This run uses the ASAP7 PDK with modified .lib files. The gates' delay, capacitance and power values were changed, so the results differ from those of the original ASAP7. The other PDK files (.lef, .gds, wire RC) are unchanged.

File: src/rtl/aes_controller_output.sv
// Output stage of the AES controller: buffers 128-bit result blocks (with a
// packet-last flag) in a first-word-fall-through FIFO and serialises each block
// onto a 32-bit AXI-stream-like bus, least significant word first.
module aes_controller_output #(
  parameter int unsigned BUS_DATA_WIDTH  = 32,
  parameter int unsigned FIFO_SIZE       = 16,
  parameter int unsigned FIFO_ADDR_WIDTH = 4,
  parameter int unsigned FIFO_DATA_WIDTH = 128
) (
  input  logic                       clk,
  input  logic                       reset_n,
  input  logic                       out_fifo_write_tvalid,
  output logic                       out_fifo_write_tready,
  input  logic [FIFO_DATA_WIDTH-1:0] out_fifo_wdata,
  input  logic                       out_fifo_wlast,
  output logic                       bus_tvalid,
  input  logic                       bus_tready,
  output logic [BUS_DATA_WIDTH-1:0]  bus_data,
  output logic                       bus_tlast,
  output logic                       out_fifo_empty,
  output logic                       controller_out_busy,
  output logic                       controller_out_done
);

  localparam int unsigned WORDS = FIFO_DATA_WIDTH / BUS_DATA_WIDTH;
  localparam int unsigned CNT_W = $clog2(WORDS);
  localparam logic [FIFO_ADDR_WIDTH:0]   FULL_CNT  = (FIFO_ADDR_WIDTH+1)'(FIFO_SIZE);
  localparam logic [FIFO_ADDR_WIDTH:0]   CNT_ONE   = (FIFO_ADDR_WIDTH+1)'(1);
  localparam logic [FIFO_ADDR_WIDTH-1:0] PTR_ONE   = FIFO_ADDR_WIDTH'(1);
  localparam logic [CNT_W-1:0]           WORD_ONE  = CNT_W'(1);
  localparam logic [CNT_W-1:0]           LAST_WORD = CNT_W'(WORDS - 1);

  typedef enum logic {
    ST_IDLE,
    ST_SEND
  } state_e;

  // ---------------------------------------------------------------------------
  // Result FIFO: entry = {last, block}
  // ---------------------------------------------------------------------------
  logic [FIFO_DATA_WIDTH:0]   mem_q [FIFO_SIZE];
  logic [FIFO_ADDR_WIDTH-1:0] wr_ptr_q, rd_ptr_q;
  logic [FIFO_ADDR_WIDTH:0]   count_q;
  logic                       fifo_full;
  logic                       fifo_push;
  logic                       fifo_pop;
  logic                       fifo_rd_valid;
  logic                       fifo_rd_ready;
  logic [FIFO_DATA_WIDTH:0]   fifo_rdata;

  assign fifo_full             = (count_q == FULL_CNT);
  assign fifo_rd_valid         = (count_q != '0);
  assign fifo_rdata            = mem_q[rd_ptr_q];
  assign fifo_push             = out_fifo_write_tvalid && !fifo_full;
  assign fifo_pop              = fifo_rd_valid && fifo_rd_ready;
  assign out_fifo_write_tready = !fifo_full;
  assign out_fifo_empty        = !fifo_rd_valid;

  // Storage array: written on every accepted push, never reset
  always_ff @(posedge clk) begin
    if (fifo_push) begin
      mem_q[wr_ptr_q] <= {out_fifo_wlast, out_fifo_wdata};
    end
  end

  // Pointers and occupancy; clearing them on reset discards all stored blocks
  always_ff @(posedge clk or negedge reset_n) begin
    if (!reset_n) begin
      wr_ptr_q <= '0;
      rd_ptr_q <= '0;
      count_q  <= '0;
    end else begin
      if (fifo_push) wr_ptr_q <= wr_ptr_q + PTR_ONE;
      if (fifo_pop)  rd_ptr_q <= rd_ptr_q + PTR_ONE;
      case ({fifo_push, fifo_pop})
        2'b10:   count_q <= count_q + CNT_ONE;
        2'b01:   count_q <= count_q - CNT_ONE;
        default: count_q <= count_q;
      endcase
    end
  end

  // ---------------------------------------------------------------------------
  // Serialiser FSM
  // ---------------------------------------------------------------------------
  state_e                     state_q, state_d;
  logic [CNT_W-1:0]           word_cnt_q, word_cnt_d;
  logic [FIFO_DATA_WIDTH-1:0] shreg_q, shreg_d;
  logic                       last_q, last_d;
  logic                       done_q, done_d;

  // State, shift register, word counter and done pulse registers
  always_ff @(posedge clk or negedge reset_n) begin
    if (!reset_n) begin
      state_q    <= ST_IDLE;
      word_cnt_q <= '0;
      shreg_q    <= '0;
      last_q     <= 1'b0;
      done_q     <= 1'b0;
    end else begin
      state_q    <= state_d;
      word_cnt_q <= word_cnt_d;
      shreg_q    <= shreg_d;
      last_q     <= last_d;
      done_q     <= done_d;
    end
  end

  // Next-state: load a block at IDLE or on acceptance of the final word, so
  // consecutive blocks stream without a bubble
  always_comb begin
    state_d       = state_q;
    word_cnt_d    = word_cnt_q;
    shreg_d       = shreg_q;
    last_d        = last_q;
    done_d        = 1'b0;
    fifo_rd_ready = 1'b0;
    unique case (state_q)
      ST_IDLE: begin
        if (fifo_rd_valid) begin
          fifo_rd_ready = 1'b1;
          shreg_d       = fifo_rdata[FIFO_DATA_WIDTH-1:0];
          last_d        = fifo_rdata[FIFO_DATA_WIDTH];
          word_cnt_d    = '0;
          state_d       = ST_SEND;
        end
      end
      ST_SEND: begin
        if (bus_tready) begin
          shreg_d    = shreg_q >> BUS_DATA_WIDTH;
          word_cnt_d = word_cnt_q + WORD_ONE;
          if (word_cnt_q == LAST_WORD) begin
            done_d = last_q;
            if (fifo_rd_valid) begin
              fifo_rd_ready = 1'b1;
              shreg_d       = fifo_rdata[FIFO_DATA_WIDTH-1:0];
              last_d        = fifo_rdata[FIFO_DATA_WIDTH];
              word_cnt_d    = '0;
            end else begin
              state_d = ST_IDLE;
            end
          end
        end
      end
      default: state_d = ST_IDLE;
    endcase
  end

  assign bus_tvalid          = (state_q == ST_SEND);
  assign bus_data            = shreg_q[BUS_DATA_WIDTH-1:0];
  assign bus_tlast           = (state_q == ST_SEND) && last_q && (word_cnt_q == LAST_WORD);
  assign controller_out_busy = (state_q == ST_SEND) || fifo_rd_valid;
  assign controller_out_done = done_q;

endmodule

File: config.mk
export PLATFORM = asap7
export DESIGN_NAME = aes_controller_output
export DESIGN_NICKNAME = d
export VERILOG_FILES = /design/src/rtl/aes_controller_output.sv
export SDC_FILE = /design/constraint.sdc
export NUM_CORES = 2
export LEC_CHECK = 0
export ABC_AREA = 1
export BC_NLDM_LIB_FILES = /design/modified/asap7sc7p5t_AO_RVT_FF_nldm_211120.lib /design/modified/asap7sc7p5t_INVBUF_RVT_FF_nldm_220122.lib /design/modified/asap7sc7p5t_OA_RVT_FF_nldm_211120.lib /design/modified/asap7sc7p5t_SIMPLE_RVT_FF_nldm_211120.lib /design/modified/asap7sc7p5t_SEQ_RVT_FF_nldm_220123.lib
export BUFFER_PORTS_ARGS = -buffer_cell BUFx2_ASAP7_75t_R
export CAP_MARGIN = 15
export CELL_PAD_IN_SITES_DETAIL_PLACEMENT = 0
export CELL_PAD_IN_SITES_GLOBAL_PLACEMENT = 1
export CORE_MARGIN = 0.5
export CORE_UTILIZATION = 45
export CORNER = BC
export DETAILED_ROUTE_END_ITERATION = 16
export GPL_TIMING_DRIVEN = 0
export PLACE_DENSITY_LB_ADDON = 0.1
export SKIP_CTS_REPAIR_TIMING = 1
export SLEW_MARGIN = 40
export SYNTH_ARGS = -nofsm -noshare
export SYNTH_HDL_FRONTEND = slang
export SYNTH_SLANG_ARGS = --single-unit
File: constraint.sdc
# times in ps, capacitances in fF
create_clock -name clk -period 590 [get_ports clk]
set_input_delay 118 -clock clk [delete_from_list [all_inputs] [get_ports clk]]
set_output_delay 118 -clock clk [all_outputs]
set_load 1 [all_outputs]
File: asap7_excerpts/config.mk
# Excerpt of asap7/config.mk
# A value set with ?= is a default, which the design's own settings replace.
export DONT_USE_CELLS          = *x1p*_ASAP7* *xp*_ASAP7*
export DONT_USE_CELLS          += SDF* ICG*
export MIN_ROUTING_LAYER       ?= M2
export MIN_CLK_ROUTING_LAYER   ?= M4
export MAX_ROUTING_LAYER       ?= M7
File: asap7_excerpts/tech.lef
# Excerpt of asap7/lef/asap7_tech_1x_201209.lef
LAYER M2
  TYPE ROUTING ;
  DIRECTION HORIZONTAL ;
  WIDTH 0.018 ;
  PITCH 0.045 0.036 ;
END M2
LAYER M3
  TYPE ROUTING ;
  DIRECTION VERTICAL ;
  PITCH 0.036 ;
  WIDTH 0.018 ;
END M3
LAYER M4
  TYPE ROUTING ;
  DIRECTION HORIZONTAL ;
  PITCH 0.048 ;
  WIDTH 0.024 ;
END M4
LAYER M5
  TYPE ROUTING ;
  DIRECTION VERTICAL ;
  PITCH 0.048 ;
  WIDTH 0.024 ;
END M5
LAYER M6
  TYPE ROUTING ;
  DIRECTION HORIZONTAL ;
  PITCH 0.064 ;
  WIDTH 0.032 ;
END M6
LAYER M7
  TYPE ROUTING ;
  DIRECTION VERTICAL ;
  PITCH 0.064 ;
  WIDTH 0.032 ;
  TYPE ROUTING ;
  DIRECTION VERTICAL ;
END M7
# Excerpt of asap7/lef/asap7sc7p5t_28_R_1x_220121a.lef
SITE asap7sc7p5t
  CLASS CORE ;
  SIZE 0.054 BY 0.270 ;
END asap7sc7p5t
File: asap7_excerpts/setRC.tcl
# Excerpt of asap7/setRC.tcl
# kohm/um and fF/um, for estimates until the routed wires are extracted.
set_layer_rc -layer M2 -resistance 4.62311E-02 -capacitance 1.84542E-01
set_layer_rc -layer M3 -resistance 3.63251E-02 -capacitance 1.53955E-01
set_layer_rc -layer M4 -resistance 2.03083E-02 -capacitance 1.89434E-01
set_layer_rc -layer M5 -resistance 1.93005E-02 -capacitance 1.71593E-01
set_layer_rc -layer M6 -resistance 1.18619E-02 -capacitance 1.76146E-01
set_layer_rc -layer M7 -resistance 1.25311E-02 -capacitance 1.47030E-01
set_wire_rc -signal -resistance 3.23151E-02 -capacitance 1.73323E-01
set_wire_rc -clock -resistance 5.13971E-02 -capacitance 1.44549E-01
File: asap7_excerpts/modified/cells.lib
/* modified .lib (not the original values) */
/* Excerpt of the modified library that the flow read. It holds, for a selection of cell families,
   the type with the most total area after synthesis. Some cells of the worst setup path after
   layout are included. Some of that path's arcs have their delay table, with only the index points
   near the path's slews and loads. The other tables are samples, cut to their first index points.
   All files have the units and conditions of the first. Everything else is left out. */
/* /design/modified/asap7sc7p5t_AO_RVT_FF_nldm_211120.lib (modified) */
library (asap7sc7p5t_AO_RVT_FF_nldm_211120) {
  delay_model : table_lookup;
  capacitive_load_unit (1,ff);
  leakage_power_unit : "1pW";
  time_unit : "1ps";
  voltage_unit : "1V";
  nom_voltage : 0.77;
  lu_table_template (delay_template_7x7_x1) {
    variable_1 : input_net_transition;
    variable_2 : total_output_net_capacitance;
  }
  cell (AOI21x1_ASAP7_75t_R) {
    area : 0.11664;
    leakage_power () {
      value : 99.3749;
    }
    pin (Y) {
      direction : output;
      function : "(!A1 * !B) + (!A2 * !B)";
      max_capacitance : 23.04;
      timing () {
        related_pin : "A1";
        timing_sense : negative_unate;
        timing_type : combinational;
        cell_rise (delay_template_7x7_x1) {
          index_1 ("5, 10");
          index_2 ("0.36, 0.72, 1.44");
          values ( \
            "8.11667, 9.52594, 12.2111", \
            "9.39536, 10.962, 13.6937" \
          );
        }
      }
    }
    pin (A1) {
      direction : input;
      capacitance : 0.991832;
      rise_capacitance : 0.978624;
      fall_capacitance : 0.991832;
    }
    pin (A2) {
      direction : input;
      capacitance : 0.871816;
      rise_capacitance : 0.871072;
      fall_capacitance : 0.871816;
    }
    pin (B) {
      direction : input;
      capacitance : 0.993296;
      rise_capacitance : 0.993296;
      fall_capacitance : 0.991304;
    }
  }
}
/* /design/modified/asap7sc7p5t_INVBUF_RVT_FF_nldm_220122.lib (modified) */
library (asap7sc7p5t_INVBUF_RVT_FF_nldm_211120) {
  lu_table_template (delay_template_7x7_x1) {
    variable_1 : input_net_transition;
    variable_2 : total_output_net_capacitance;
  }
  cell (BUFx2_ASAP7_75t_R) {
    area : 0.0729;
    leakage_power () {
      value : 81.7599;
    }
    pin (Y) {
      direction : output;
      function : "A";
      max_capacitance : 92.16;
      timing () {
        related_pin : "A";
        timing_sense : positive_unate;
        timing_type : combinational;
        cell_rise (delay_template_7x7_x1) {
          index_1 ("20, 40, 80");
          index_2 ("1.44, 2.88, 5.76, 11.52");
          values ( \
            "22.5822, 25.6083, 31.0113, 41.2512", \
            "27.4794, 30.6029, 36.0237, 46.3613", \
            "33.7971, 37.094, 42.6415, 52.9026" \
          );
        }
      }
    }
    pin (A) {
      direction : input;
      capacitance : 0.467404;
      rise_capacitance : 0.467404;
      fall_capacitance : 0.467132;
    }
  }
  cell (INVx1_ASAP7_75t_R) {
    area : 0.04374;
    leakage_power () {
      value : 27.3976;
    }
    pin (Y) {
      direction : output;
      function : "!A";
      max_capacitance : 46.08;
    }
    pin (A) {
      direction : input;
      capacitance : 0.615344;
      rise_capacitance : 0.61531;
      fall_capacitance : 0.615344;
    }
  }
  cell (INVx2_ASAP7_75t_R) {
    area : 0.05832;
    pin (Y) {
      direction : output;
      function : "!A";
      max_capacitance : 92.16;
      timing () {
        related_pin : "A";
        timing_sense : negative_unate;
        timing_type : combinational;
        cell_fall (delay_template_7x7_x1) {
          index_1 ("20, 40");
          index_2 ("5.76, 11.52");
          values ( \
            "18.3963, 27.3134", \
            "23.8893, 35.0799" \
          );
        }
      }
    }
    pin (A) {
      direction : input;
      capacitance : 1.1884;
      rise_capacitance : 1.18754;
      fall_capacitance : 1.1884;
    }
  }
}
/* /design/modified/asap7sc7p5t_OA_RVT_FF_nldm_211120.lib (modified) */
library (asap7sc7p5t_OA_RVT_FF_nldm_211120) {
  lu_table_template (delay_template_7x7_x1) {
    variable_1 : input_net_transition;
    variable_2 : total_output_net_capacitance;
  }
  power_lut_template (power_template_7x7_x1) {
    variable_1 : input_transition_time;
    variable_2 : total_output_net_capacitance;
  }
  cell (OAI21x1_ASAP7_75t_R) {
    area : 0.11664;
    leakage_power () {
      value : 88.8274;
    }
    pin (Y) {
      direction : output;
      function : "(!A1 * !A2) + (!B)";
      max_capacitance : 46.08;
      timing () {
        related_pin : "A1";
        timing_sense : negative_unate;
        timing_type : combinational;
        cell_rise (delay_template_7x7_x1) {
          index_1 ("5, 10");
          index_2 ("0.72, 1.44");
          values ( \
            "9.68261, 12.1159", \
            "11.5945, 13.9896" \
          );
        }
      }
      internal_power () {
        related_pin : "B";
        when : "(!A1 * A2)";
        rise_power (power_template_7x7_x1) {
          index_1 ("5, 10, 20");
          index_2 ("0.72, 1.44, 2.88");
          values ( \
            "0.385565, 0.39302, 0.403389", \
            "0.376633, 0.381131, 0.390637", \
            "0.376739, 0.380154, 0.383711" \
          );
        }
      }
    }
    pin (A1) {
      direction : input;
      capacitance : 0.954192;
      rise_capacitance : 0.954192;
      fall_capacitance : 0.943188;
    }
    pin (A2) {
      direction : input;
      capacitance : 0.830768;
      rise_capacitance : 0.82976;
      fall_capacitance : 0.830768;
    }
    pin (B) {
      direction : input;
      capacitance : 1.06175;
      rise_capacitance : 1.06127;
      fall_capacitance : 1.06175;
    }
  }
}
/* /design/modified/asap7sc7p5t_SIMPLE_RVT_FF_nldm_211120.lib (modified) */
library (asap7sc7p5t_SIMPLE_RVT_FF_nldm_250407) {
  lu_table_template (delay_template_7x7) {
    variable_1 : input_net_transition;
    variable_2 : total_output_net_capacitance;
  }
  power_lut_template (power_template_7x7) {
    variable_1 : input_transition_time;
    variable_2 : total_output_net_capacitance;
  }
  cell (AND2x2_ASAP7_75t_R) {
    area : 0.08748;
    cell_leakage_power : 148.965;
    leakage_power () {
      value : 148.965;
    }
    pin (Y) {
      direction : output;
      function : "(A * B)";
      max_capacitance : 92.16;
      timing () {
        related_pin : "A";
        timing_sense : positive_unate;
        timing_type : combinational;
        cell_rise (delay_template_7x7) {
          index_1 ("5, 10, 20");
          index_2 ("1.44, 2.88, 5.76");
          values ( \
            "20.6703, 24.2097, 30.3151", \
            "22.05, 25.586, 31.6834", \
            "24.5123, 28.067, 34.1825" \
          );
        }
      }
    }
    pin (A) {
      direction : input;
      capacitance : 0.565527;
      rise_capacitance : 0.565527;
      fall_capacitance : 0.554236;
    }
    pin (B) {
      direction : input;
      capacitance : 0.577011;
      rise_capacitance : 0.576139;
      fall_capacitance : 0.577011;
    }
  }
  cell (FAx1_ASAP7_75t_R) {
    area : 0.20412;
    cell_leakage_power : 245.777;
    leakage_power () {
      value : 245.777;
    }
    pin (CON) {
      direction : output;
      function : "(!A * !B) + (!A * !CI) + (!B * !CI)";
      max_capacitance : 46.08;
      timing () {
        related_pin : "A";
        timing_sense : negative_unate;
        timing_type : combinational;
        cell_rise (delay_template_7x7) {
          index_1 ("5, 10");
          index_2 ("0.72, 1.44, 2.88");
          values ( \
            "17.2767, 21.926, 31.1223", \
            "18.9425, 23.6074, 32.831" \
          );
        }
      }
    }
    pin (SN) {
      direction : output;
      function : "(A * B * !CI) + (A * !B * CI) + (!A * B * CI) + (!A * !B * !CI)";
      max_capacitance : 46.08;
    }
    pin (A) {
      direction : input;
      capacitance : 1.73679;
      rise_capacitance : 1.73679;
      fall_capacitance : 1.73519;
    }
    pin (B) {
      direction : input;
      capacitance : 1.90568;
      rise_capacitance : 1.9029;
      fall_capacitance : 1.90568;
    }
    pin (CI) {
      direction : input;
      capacitance : 1.4036;
      rise_capacitance : 1.40168;
      fall_capacitance : 1.4036;
    }
  }
  cell (NAND2x1_ASAP7_75t_R) {
    area : 0.08748;
    cell_leakage_power : 82.5158;
    leakage_power () {
      value : 82.5158;
    }
    pin (Y) {
      direction : output;
      function : "(!A) + (!B)";
      max_capacitance : 46.08;
      internal_power () {
        related_pin : "B";
        rise_power (power_template_7x7) {
          index_1 ("5, 10, 20");
          index_2 ("0.72, 1.44, 2.88");
          values ( \
            "0.282301, 0.308647, 0.332752", \
            "0.257475, 0.280333, 0.306919", \
            "0.248699, 0.262373, 0.280718" \
          );
        }
      }
    }
    pin (A) {
      direction : input;
      capacitance : 0.852394;
      rise_capacitance : 0.852394;
      fall_capacitance : 0.825795;
    }
    pin (B) {
      direction : input;
      capacitance : 0.853634;
      rise_capacitance : 0.852363;
      fall_capacitance : 0.853634;
    }
  }
  cell (NAND2x2_ASAP7_75t_R) {
    area : 0.1458;
    pin (Y) {
      direction : output;
      function : "(!A) + (!B)";
      max_capacitance : 92.16;
      timing () {
        related_pin : "B";
        timing_sense : negative_unate;
        timing_type : combinational;
        cell_rise (delay_template_7x7) {
          index_1 ("10, 20, 40");
          index_2 ("1.44, 2.88, 5.76, 11.52");
          values ( \
            "7.05144, 8.93729, 12.5058, 19.4356", \
            "9.05157, 11.5387, 15.502, 22.4547", \
            "11.9889, 15.2217, 20.424, 28.573" \
          );
        }
      }
    }
    pin (A) {
      direction : input;
      capacitance : 1.65828;
      rise_capacitance : 1.65828;
      fall_capacitance : 1.60859;
    }
    pin (B) {
      direction : input;
      capacitance : 1.75519;
      rise_capacitance : 1.75218;
      fall_capacitance : 1.75519;
    }
  }
  cell (NOR2x1_ASAP7_75t_R) {
    area : 0.08748;
    cell_leakage_power : 58.7173;
    leakage_power () {
      value : 58.7173;
    }
    pin (Y) {
      direction : output;
      function : "(!A * !B)";
      max_capacitance : 46.08;
    }
    pin (A) {
      direction : input;
      capacitance : 1.01318;
      rise_capacitance : 0.979058;
      fall_capacitance : 1.01318;
    }
    pin (B) {
      direction : input;
      capacitance : 1.0269;
      rise_capacitance : 1.0269;
      fall_capacitance : 1.02507;
    }
  }
  cell (NOR2x2_ASAP7_75t_R) {
    area : 0.1458;
    pin (Y) {
      direction : output;
      function : "(!A * !B)";
      max_capacitance : 92.16;
      timing () {
        related_pin : "A";
        timing_sense : negative_unate;
        timing_type : combinational;
        cell_fall (delay_template_7x7) {
          index_1 ("5, 10, 20");
          index_2 ("2.88, 5.76");
          values ( \
            "10.1292, 14.1457", \
            "11.9068, 15.9466", \
            "15.1032, 19.59" \
          );
        }
      }
    }
    pin (A) {
      direction : input;
      capacitance : 1.96073;
      rise_capacitance : 1.89607;
      fall_capacitance : 1.96073;
    }
    pin (B) {
      direction : input;
      capacitance : 2.07072;
      rise_capacitance : 2.07072;
      fall_capacitance : 2.06679;
    }
  }
  cell (OR5x1_ASAP7_75t_R) {
    area : 0.11664;
    cell_leakage_power : 70.1821;
    leakage_power () {
      value : 70.1821;
    }
    pin (Y) {
      direction : output;
      function : "(A) + (B) + (C) + (D) + (E)";
      max_capacitance : 46.08;
      timing () {
        related_pin : "A";
        timing_sense : positive_unate;
        timing_type : combinational;
        cell_rise (delay_template_7x7) {
          index_1 ("5, 10");
          index_2 ("0.72, 1.44");
          values ( \
            "10.7113, 12.625", \
            "12.0686, 13.982" \
          );
        }
      }
    }
    pin (A) {
      direction : input;
      capacitance : 0.436852;
      rise_capacitance : 0.436852;
      fall_capacitance : 0.435386;
    }
    pin (B) {
      direction : input;
      capacitance : 0.402308;
      rise_capacitance : 0.393535;
      fall_capacitance : 0.402308;
    }
    pin (C) {
      direction : input;
      capacitance : 0.400765;
      rise_capacitance : 0.391566;
      fall_capacitance : 0.400765;
    }
    pin (D) {
      direction : input;
      capacitance : 0.401078;
      rise_capacitance : 0.391164;
      fall_capacitance : 0.401078;
    }
    pin (E) {
      direction : input;
      capacitance : 0.43247;
      rise_capacitance : 0.421925;
      fall_capacitance : 0.43247;
    }
  }
  cell (TIEHIx1_ASAP7_75t_R) {
    area : 0.04374;
    cell_leakage_power : 0.752416;
    leakage_power () {
      value : 0.752416;
    }
    pin (H) {
      direction : output;
      function : "1";
    }
  }
  cell (XOR2x2_ASAP7_75t_R) {
    area : 0.16038;
    cell_leakage_power : 268.124;
    leakage_power () {
      value : 268.124;
    }
    pin (Y) {
      direction : output;
      function : "(A * !B) + (!A * B)";
      max_capacitance : 92.16;
      timing () {
        related_pin : "A";
        timing_sense : non_unate;
        timing_type : combinational;
        cell_rise (delay_template_7x7) {
          index_1 ("5, 10");
          index_2 ("1.44, 2.88");
          values ( \
            "31.451, 34.9709", \
            "33.4488, 36.9744" \
          );
        }
      }
    }
    pin (A) {
      direction : input;
      capacitance : 0.746869;
      rise_capacitance : 0.689039;
      fall_capacitance : 0.746869;
    }
    pin (B) {
      direction : input;
      capacitance : 0.811305;
      rise_capacitance : 0.811305;
      fall_capacitance : 0.8064;
    }
  }
}
/* /design/modified/asap7sc7p5t_SEQ_RVT_FF_nldm_220123.lib (modified) */
library (asap7sc7p5t_SEQ_RVT_FF_nldm_220123) {
  lu_table_template (delay_template_7x7) {
    variable_1 : input_net_transition;
    variable_2 : total_output_net_capacitance;
  }
  power_lut_template (passive_power_template_7x1) {
    variable_1 : input_transition_time;
  }
  cell (DFFASRHQNx1_ASAP7_75t_R) {
    area : 0.37908;
    pin (QN) {
      direction : output;
      function : "IQN";
      max_capacitance : 46.08;
      timing () {
        related_pin : "CLK";
        timing_sense : non_unate;
        timing_type : rising_edge;
        cell_fall (delay_template_7x7) {
          index_1 ("10, 20");
          index_2 ("2.88, 5.76");
          values ( \
            "46.3627, 55.6079", \
            "49.0551, 58.3008" \
          );
        }
      }
    }
    pin (CLK) {
      direction : input;
      capacitance : 0.508184;
      rise_capacitance : 0.508184;
      fall_capacitance : 0.507988;
    }
    pin (D) {
      direction : input;
      capacitance : 0.629663;
      rise_capacitance : 0.629663;
      fall_capacitance : 0.626716;
    }
    pin (RESETN) {
      direction : input;
      capacitance : 0.810938;
      rise_capacitance : 0.810938;
      fall_capacitance : 0.808306;
    }
    pin (SETN) {
      direction : input;
      capacitance : 1.1761;
      rise_capacitance : 1.17373;
      fall_capacitance : 1.1761;
    }
    ff (IQN,IQNN) {
      clear : "!SETN";
      clocked_on : "CLK";
      next_state : "!D";
      preset : "!RESETN";
    }
  }
  cell (DFFHQNx1_ASAP7_75t_R) {
    area : 0.2916;
    leakage_power () {
      value : 173.303;
    }
    pin (QN) {
      direction : output;
      function : "IQN";
      max_capacitance : 46.08;
    }
    pin (CLK) {
      direction : input;
      capacitance : 0.52723;
      rise_capacitance : 0.522623;
      fall_capacitance : 0.52723;
      internal_power () {
        when : "(!D * !QN)";
        fall_power (passive_power_template_7x1) {
          index_1 ("5, 10");
          values ( \
            "0.510957, 0.506832" \
          );
        }
      }
    }
    pin (D) {
      direction : input;
      capacitance : 0.627563;
      rise_capacitance : 0.627563;
      fall_capacitance : 0.625449;
    }
    ff (IQN,IQNN) {
      clocked_on : "CLK";
      next_state : "!D";
    }
  }
}
Results with the modified .lib:
Use of the excerpt's cells after synthesis
{"lib_cell": "DFFHQNx1", "count": 2064, "area_um2": 601.862}
{"lib_cell": "NAND2x1", "count": 5984, "area_um2": 523.480}
{"lib_cell": "OAI21x1", "count": 1173, "area_um2": 136.819}
{"lib_cell": "INVx1", "count": 2253, "area_um2": 98.546}
{"lib_cell": "OR5x1", "count": 774, "area_um2": 90.279}
{"lib_cell": "BUFx2", "count": 919, "area_um2": 66.995}
{"lib_cell": "DFFASRHQNx1", "count": 146, "area_um2": 55.346}
{"lib_cell": "NOR2x1", "count": 561, "area_um2": 49.076}
{"lib_cell": "AOI21x1", "count": 97, "area_um2": 11.314}
{"lib_cell": "NAND2x2", "count": 11, "area_um2": 1.604}
{"lib_cell": "XOR2x2", "count": 9, "area_um2": 1.443}
{"lib_cell": "NOR2x2", "count": 5, "area_um2": 0.729}
{"lib_cell": "INVx2", "count": 8, "area_um2": 0.467}
{"lib_cell": "FAx1", "count": 2, "area_um2": 0.408}
{"lib_cell": "AND2x2", "count": 3, "area_um2": 0.262}
{"lib_cell": "TIEHIx1", "count": 1, "area_um2": 0.044}
{"lib_cell": "other types (13)", "count": 1920, "area_um2": 263.913}
{"lib_cell": "all cells", "count": 15930, "area_um2": 1902.588}

Worst setup path after layout, arc by arc
Loads are pin plus wire capacitance. Wire resistance can move a delay away from a plain table lookup.
{"block": "layout_launch", "kind": "register to output", "launch_clk_at_ps": 131.9}
{"lib_cell": "DFFASRHQNx1", "pins": "CLK -> QN", "edge_in_out": "rise -> fall", "input_wire_delay_ps": 0.0, "input_transition_ps": 16.2, "fanout": 4, "load_cap_fF": 3.99, "arc_delay_ps": 51.3, "t_out_ps": 183.2}
{"lib_cell": "NAND2x2", "pins": "B -> Y", "edge_in_out": "fall -> rise", "input_wire_delay_ps": 0.6, "input_transition_ps": 32.6, "fanout": 2, "load_cap_fF": 2.84, "arc_delay_ps": 13.7, "t_out_ps": 197.5}
{"lib_cell": "NOR2x2", "pins": "A -> Y", "edge_in_out": "rise -> fall", "input_wire_delay_ps": 0.2, "input_transition_ps": 16.6, "fanout": 2, "load_cap_fF": 3.76, "arc_delay_ps": 15.2, "t_out_ps": 212.9}
{"lib_cell": "NAND2x2", "pins": "B -> Y", "edge_in_out": "fall -> rise", "input_wire_delay_ps": 0.4, "input_transition_ps": 18.1, "fanout": 3, "load_cap_fF": 8.86, "arc_delay_ps": 15.8, "t_out_ps": 229.2}
{"lib_cell": "INVx2", "pins": "A -> Y", "edge_in_out": "rise -> fall", "input_wire_delay_ps": 6.5, "input_transition_ps": 38.6, "fanout": 3, "load_cap_fF": 7.93, "arc_delay_ps": 26.7, "t_out_ps": 262.4}
{"lib_cell": "NAND2x2", "pins": "B -> Y", "edge_in_out": "fall -> rise", "input_wire_delay_ps": 0.6, "input_transition_ps": 38.5, "fanout": 9, "load_cap_fF": 8.63, "arc_delay_ps": 22.9, "t_out_ps": 285.8}
{"lib_cell": "BUFx2", "pins": "A -> Y", "edge_in_out": "rise -> rise", "input_wire_delay_ps": 1.1, "input_transition_ps": 33.4, "fanout": 10, "load_cap_fF": 7.10, "arc_delay_ps": 35.8, "t_out_ps": 322.8}
{"lib_cell": "BUFx2", "pins": "A -> Y", "edge_in_out": "rise -> rise", "input_wire_delay_ps": 0.3, "input_transition_ps": 34.1, "fanout": 10, "load_cap_fF": 8.60, "arc_delay_ps": 37.9, "t_out_ps": 361.0}
{"lib_cell": "BUFx2", "pins": "A -> Y", "edge_in_out": "rise -> rise", "input_wire_delay_ps": 4.1, "input_transition_ps": 42.6, "fanout": 1, "load_cap_fF": 3.87, "arc_delay_ps": 32.5, "t_out_ps": 397.6}
{"block": "layout_capture", "t_arrival_ps": 398.7, "t_required_ps": 472.0, "slack_ps": 73.3}

Results with the modified .lib:
==> results_dict.tcl <==
set metrics [dict create \
    power.share.sequential_pct 26.1 \
    slew_viol_final 0 \
    synth-compound-area-share_pct 8.25 \
    net_switching_component_of_the_power_mw 15.6 \
    buffer_and_inverter_count_on_the_worst_path 4 \
    p_leak_nw 1410 \
    crit_path_max_fanout 10 \
    worst-endpoint-arrival_ps 399 \
    skew_ps 12.7 \
    worst_setup_hold_path_clk_slew_ps 16 \
    timing.critical_path.slowest_stage_cell "DFFASRHQNx1_ASAP7_75t_R" \
    fraction_of_layout_cells_with_a_size_suffix_above_1_pct 12.3 \
    crit_path_cell_trace "NAND2x2 -> NOR2x2 -> NAND2x2 -> INVx2 -> NAND2x2 -> BUFx2 -> BUFx2 -> BUFx2" \
    max_freq_mhz 1940 \
    via_count 135000 \
    h-tree-depth 4 \
    dp.final_hpwl_um 45100 \
    portBuffers 170 \
    layout_min_cycle_time_ps 517 \
    setup_viol_count_final 0 \
    grt.m2_usage_pct 38.2 \
    hold_path.class "primary input to register" \
    cp.required_ps 472 \
    synth.ff_latch_count 2210 \
    use_m4_pct 4.19 \
    numClockSinks 2210 \
    drt.antenna.violating_nets 0 \
    grtUsageTotal_pct 16.4 \
    synth-xor-area-share_pct 0.0759 \
    fraction_of_the_yosys_area_taken_by_sequential_cells_pct 34.5 \
    drt_pre_antenna_iters 7 \
    final.hold.worst_slack_ps 11.4 \
    power.density_nw_per_um2 16500 \
    worst_path_dominant_cell_family "buffers and inverters" \
    synthCells 15900 \
    timing_worst_setup_path_type "register to primary output" \
    drv_cap 0 \
    synth_area_per_cell_um2 0.119 \
    first_global_vias 110000 \
    layout.cells.most_common "NAND2x1_ASAP7_75t_R" \
    grt-ovfl-total 0 \
    timing.critical_path.from_type "register" \
    routed_wire_length_per_instance_um 3.56 \
    floorplan.rows 240 \
    worst_path_largest_cell_delay_ps 51 \
    syn_to_final_growth_pct 7.17 \
    run_status "finished clean" \
    clock_tree.buffer_depth 4 \
    hold_violation_count_in_the_final_report 0 \
    first_iter_violations 2305 \
    end_kind "primary output" \
    setup_total_negative_slack_ps 0 \
    die_width_um 66.0 \
    worst_skew_pair.late_latency_ps 133 \
    worstMarginPinSlew_ps 204 \
    die_y_um 66.0 \
    grt_start_max_net_pins 57 \
    grt_most_used_layer "M2" \
    clock_power_share_pct 18.0 \
    synth_comb_area_leader "simple AND/OR/NAND/NOR gates" \
    cts_tree "built" \
    avgViaCountPerCell 7.75 \
    layout_common_cells "NAND2x1_ASAP7_75t_R, INVx1_ASAP7_75t_R, DFFHQNx1_ASAP7_75t_R, NAND3x1_ASAP7_75t_R, BUFx2_ASAP7_75t_R" \
    yosys.area_share.simple_pct 46.3 \
    grt_first_pass_wirelength_um 81900 \
    fp.dieArea_um2 4360 \
    slew_headroom_pct 36.4 \
    pwr-share-comb_pct 55.9 \
    antenna-diode-count 0 \
    nNetsFinal 16700 \
    rsz_0062_raised_after_global_routing "false" \
    wl_um 61800 \
    p_int_mw 18.0 \
    design.core.area_um2 4210 \
    cts_buffers 154 \
    switching_share_pct 46.5 \
    share_of_the_clock_period_used_by_the_worst_path_after_layout_pct 87.6 \
    yosys.cell_types.count 29 \
    finalWeightedCongestion 0.608 \
    yosys_warnings 1 \
    start_util_pct 45.2 \
    top_level_ports 171 \
    drc 0 \
    vdd_ir_drop_max_uv 8280 \
    post_synth_fa_ha_maj_area_fraction_pct 0.0215 \
    post_synthesis_cell_area_um2 1900 \
    cts.root.buffer_cell "BUFx16f_ASAP7_75t_R" \
    grtUsagem3_pct 34.8 \
]
power groups by stage:
| stage | Sequential [mW] | Combinational, mW | Clock [mW] |
|---|---|---|---|
| global route | 8.90 | 19.5 | 6.25 |
| CTS | 8.77 | 18.6 | 6.07 |
| finish | 8.76 | 18.8 | 6.06 |
| detailed placement | 8.92 | 18.5 | 0 |
| floorplan | 8.72 | 14.9 | 0 |
| global placement | 8.91 | 18.5 | 0 |
worst reg2reg max path, stage delays in order, from the launching register on:
cell and delay (ps):
DFFASRHQNx1_ASAP7_75t_R 56, INVx1_ASAP7_75t_R 25, NOR2x2_ASAP7_75t_R 25, INVx1_ASAP7_75t_R 50, BUFx2_ASAP7_75t_R 48, BUFx16f_ASAP7_75t_R 24, BUFx16f_ASAP7_75t_R 43, BUFx2_ASAP7_75t_R 87
OR5x1_ASAP7_75t_R 38, NAND2x1_ASAP7_75t_R 9
cell usage after synthesis:
library cell             instances  share of area (%)
AND2x2_ASAP7_75t_R               3              0.014
AND3x1_ASAP7_75t_R               2             0.0092
AO21x1_ASAP7_75t_R              98               0.45
AOI21x1_ASAP7_75t_R             97               0.59
BUFx2_ASAP7_75t_R              919                3.5
BUFx3_ASAP7_75t_R              363                1.7
BUFx4_ASAP7_75t_R               19               0.10
BUFx4f_ASAP7_75t_R              28               0.17
BUFx5_ASAP7_75t_R                2              0.012
BUFx6f_ASAP7_75t_R              13               0.10
DFFASRHQNx1_ASAP7_75t_R        146                2.9
DFFHQNx1_ASAP7_75t_R          2064                 32
FAx1_ASAP7_75t_R                 2              0.021
INVx1_ASAP7_75t_R             2253                5.2
INVx2_ASAP7_75t_R                8              0.025
INVx3_ASAP7_75t_R                3              0.011
NAND2x1_ASAP7_75t_R           5984                 28
NAND2x2_ASAP7_75t_R             11              0.084
NAND3x1_ASAP7_75t_R           1290                 11
NOR2x1_ASAP7_75t_R             561                2.6
NOR2x2_ASAP7_75t_R               5              0.038
OA21x2_ASAP7_75t_R               2              0.011
OAI21x1_ASAP7_75t_R           1173                7.2
OR2x2_ASAP7_75t_R               97               0.45
OR3x1_ASAP7_75t_R                2             0.0092
OR4x1_ASAP7_75t_R                1             0.0054
OR5x1_ASAP7_75t_R              774                4.7
TIEHIx1_ASAP7_75t_R              1             0.0023
XOR2x2_ASAP7_75t_R               9              0.076
path summary, 6_finish.rpt:
| kind | slack, ps | start | to | depth (start not counted) |
|---|---|---|---|---|
| max in group asynchronous | 427 | reset_n | shreg_q[25]$_DFFE_PN0P_ | 5 |
| max | 73 | count_q[3]$_DFFE_PN0P_ | controller_out_busy | 8 |
| max reg2reg | 171 | wr_ptr_q[1]$_DFFE_PN0P_ | mem_q[5][110]$_DFFE_PP_ | 9 |
| min | 11 | out_fifo_wdata[88] | mem_q[4][88]$_DFFE_PP_ | 3 |
| min reg2reg | 40 | count_q[1]$_DFFE_PN0P_ | count_q[1]$_DFFE_PN0P_ | 1 |
| min in group asynchronous | 31 | reset_n | shreg_q[122]$_DFFE_PN0P_ | 3 |
flip-flops by register name, summed over array words and instances, names as in the netlist:
register	flops
bus_tvalid	1
controller_out_done	1
count_q	5
last_q	1
mem_q	2064
rd_ptr_q	4
shreg_q	128
word_cnt_q	2
wr_ptr_q	4
per-layer routing:
layer	routed length [µm]	vias to the layer above
M2	23900	76900
M4	5500	681
M3	30800	6745
M6	13	0
M7	0	-
M1	-	50300
M5	1520	8
cells by family (layout without fill, tap and decap cells):
kind of cell | after synthesis | in the layout
and+or+nand+nor | 8730 | 8730
buffers and inverters | 3608 | 4182
DFF | 2210 | 2210
AOI/OAI and AO/OA | 1370 | 1370
xor gates and xnor gates | 9 | 9
adders and majority gates | 2 | 2
other | 1 | 146
area by class of cell:
cell class | instances | area, µm²
fill | 23100 | 2170
multi-input combinational | 10100 | 1040
sequential | 2210 | 657
buffer | 1344 | 106
inverter | 2264 | 99.2
clock buffer | 233 | 79.4
timing repair buffer | 305 | 25.7
tap | 722 | 21.1
tie | 146 | 6.39
clock inverter | 36 | 3.91
per-stage QoR:
step / setup slack, ps / instance area (µm²) / util [%] / power, mW / instances
floorplan: 204 / 1910 / - / 23.6 / 16100
global placement: 97.7 / 1940 / 46.1 / 27.4 / 17000
detailed placement: 95.4 / 1950 / 46.2 / 27.5 / 17000
CTS: 49.0 / 2030 / 48.2 / 33.5 / 17200
global route: 56.1 / 2040 / 48.4 / 34.7 / 17400
finish: 73.3 / 2040 / 48.4 / 33.6 / 17400
Power figures use the tool's default switching activity.
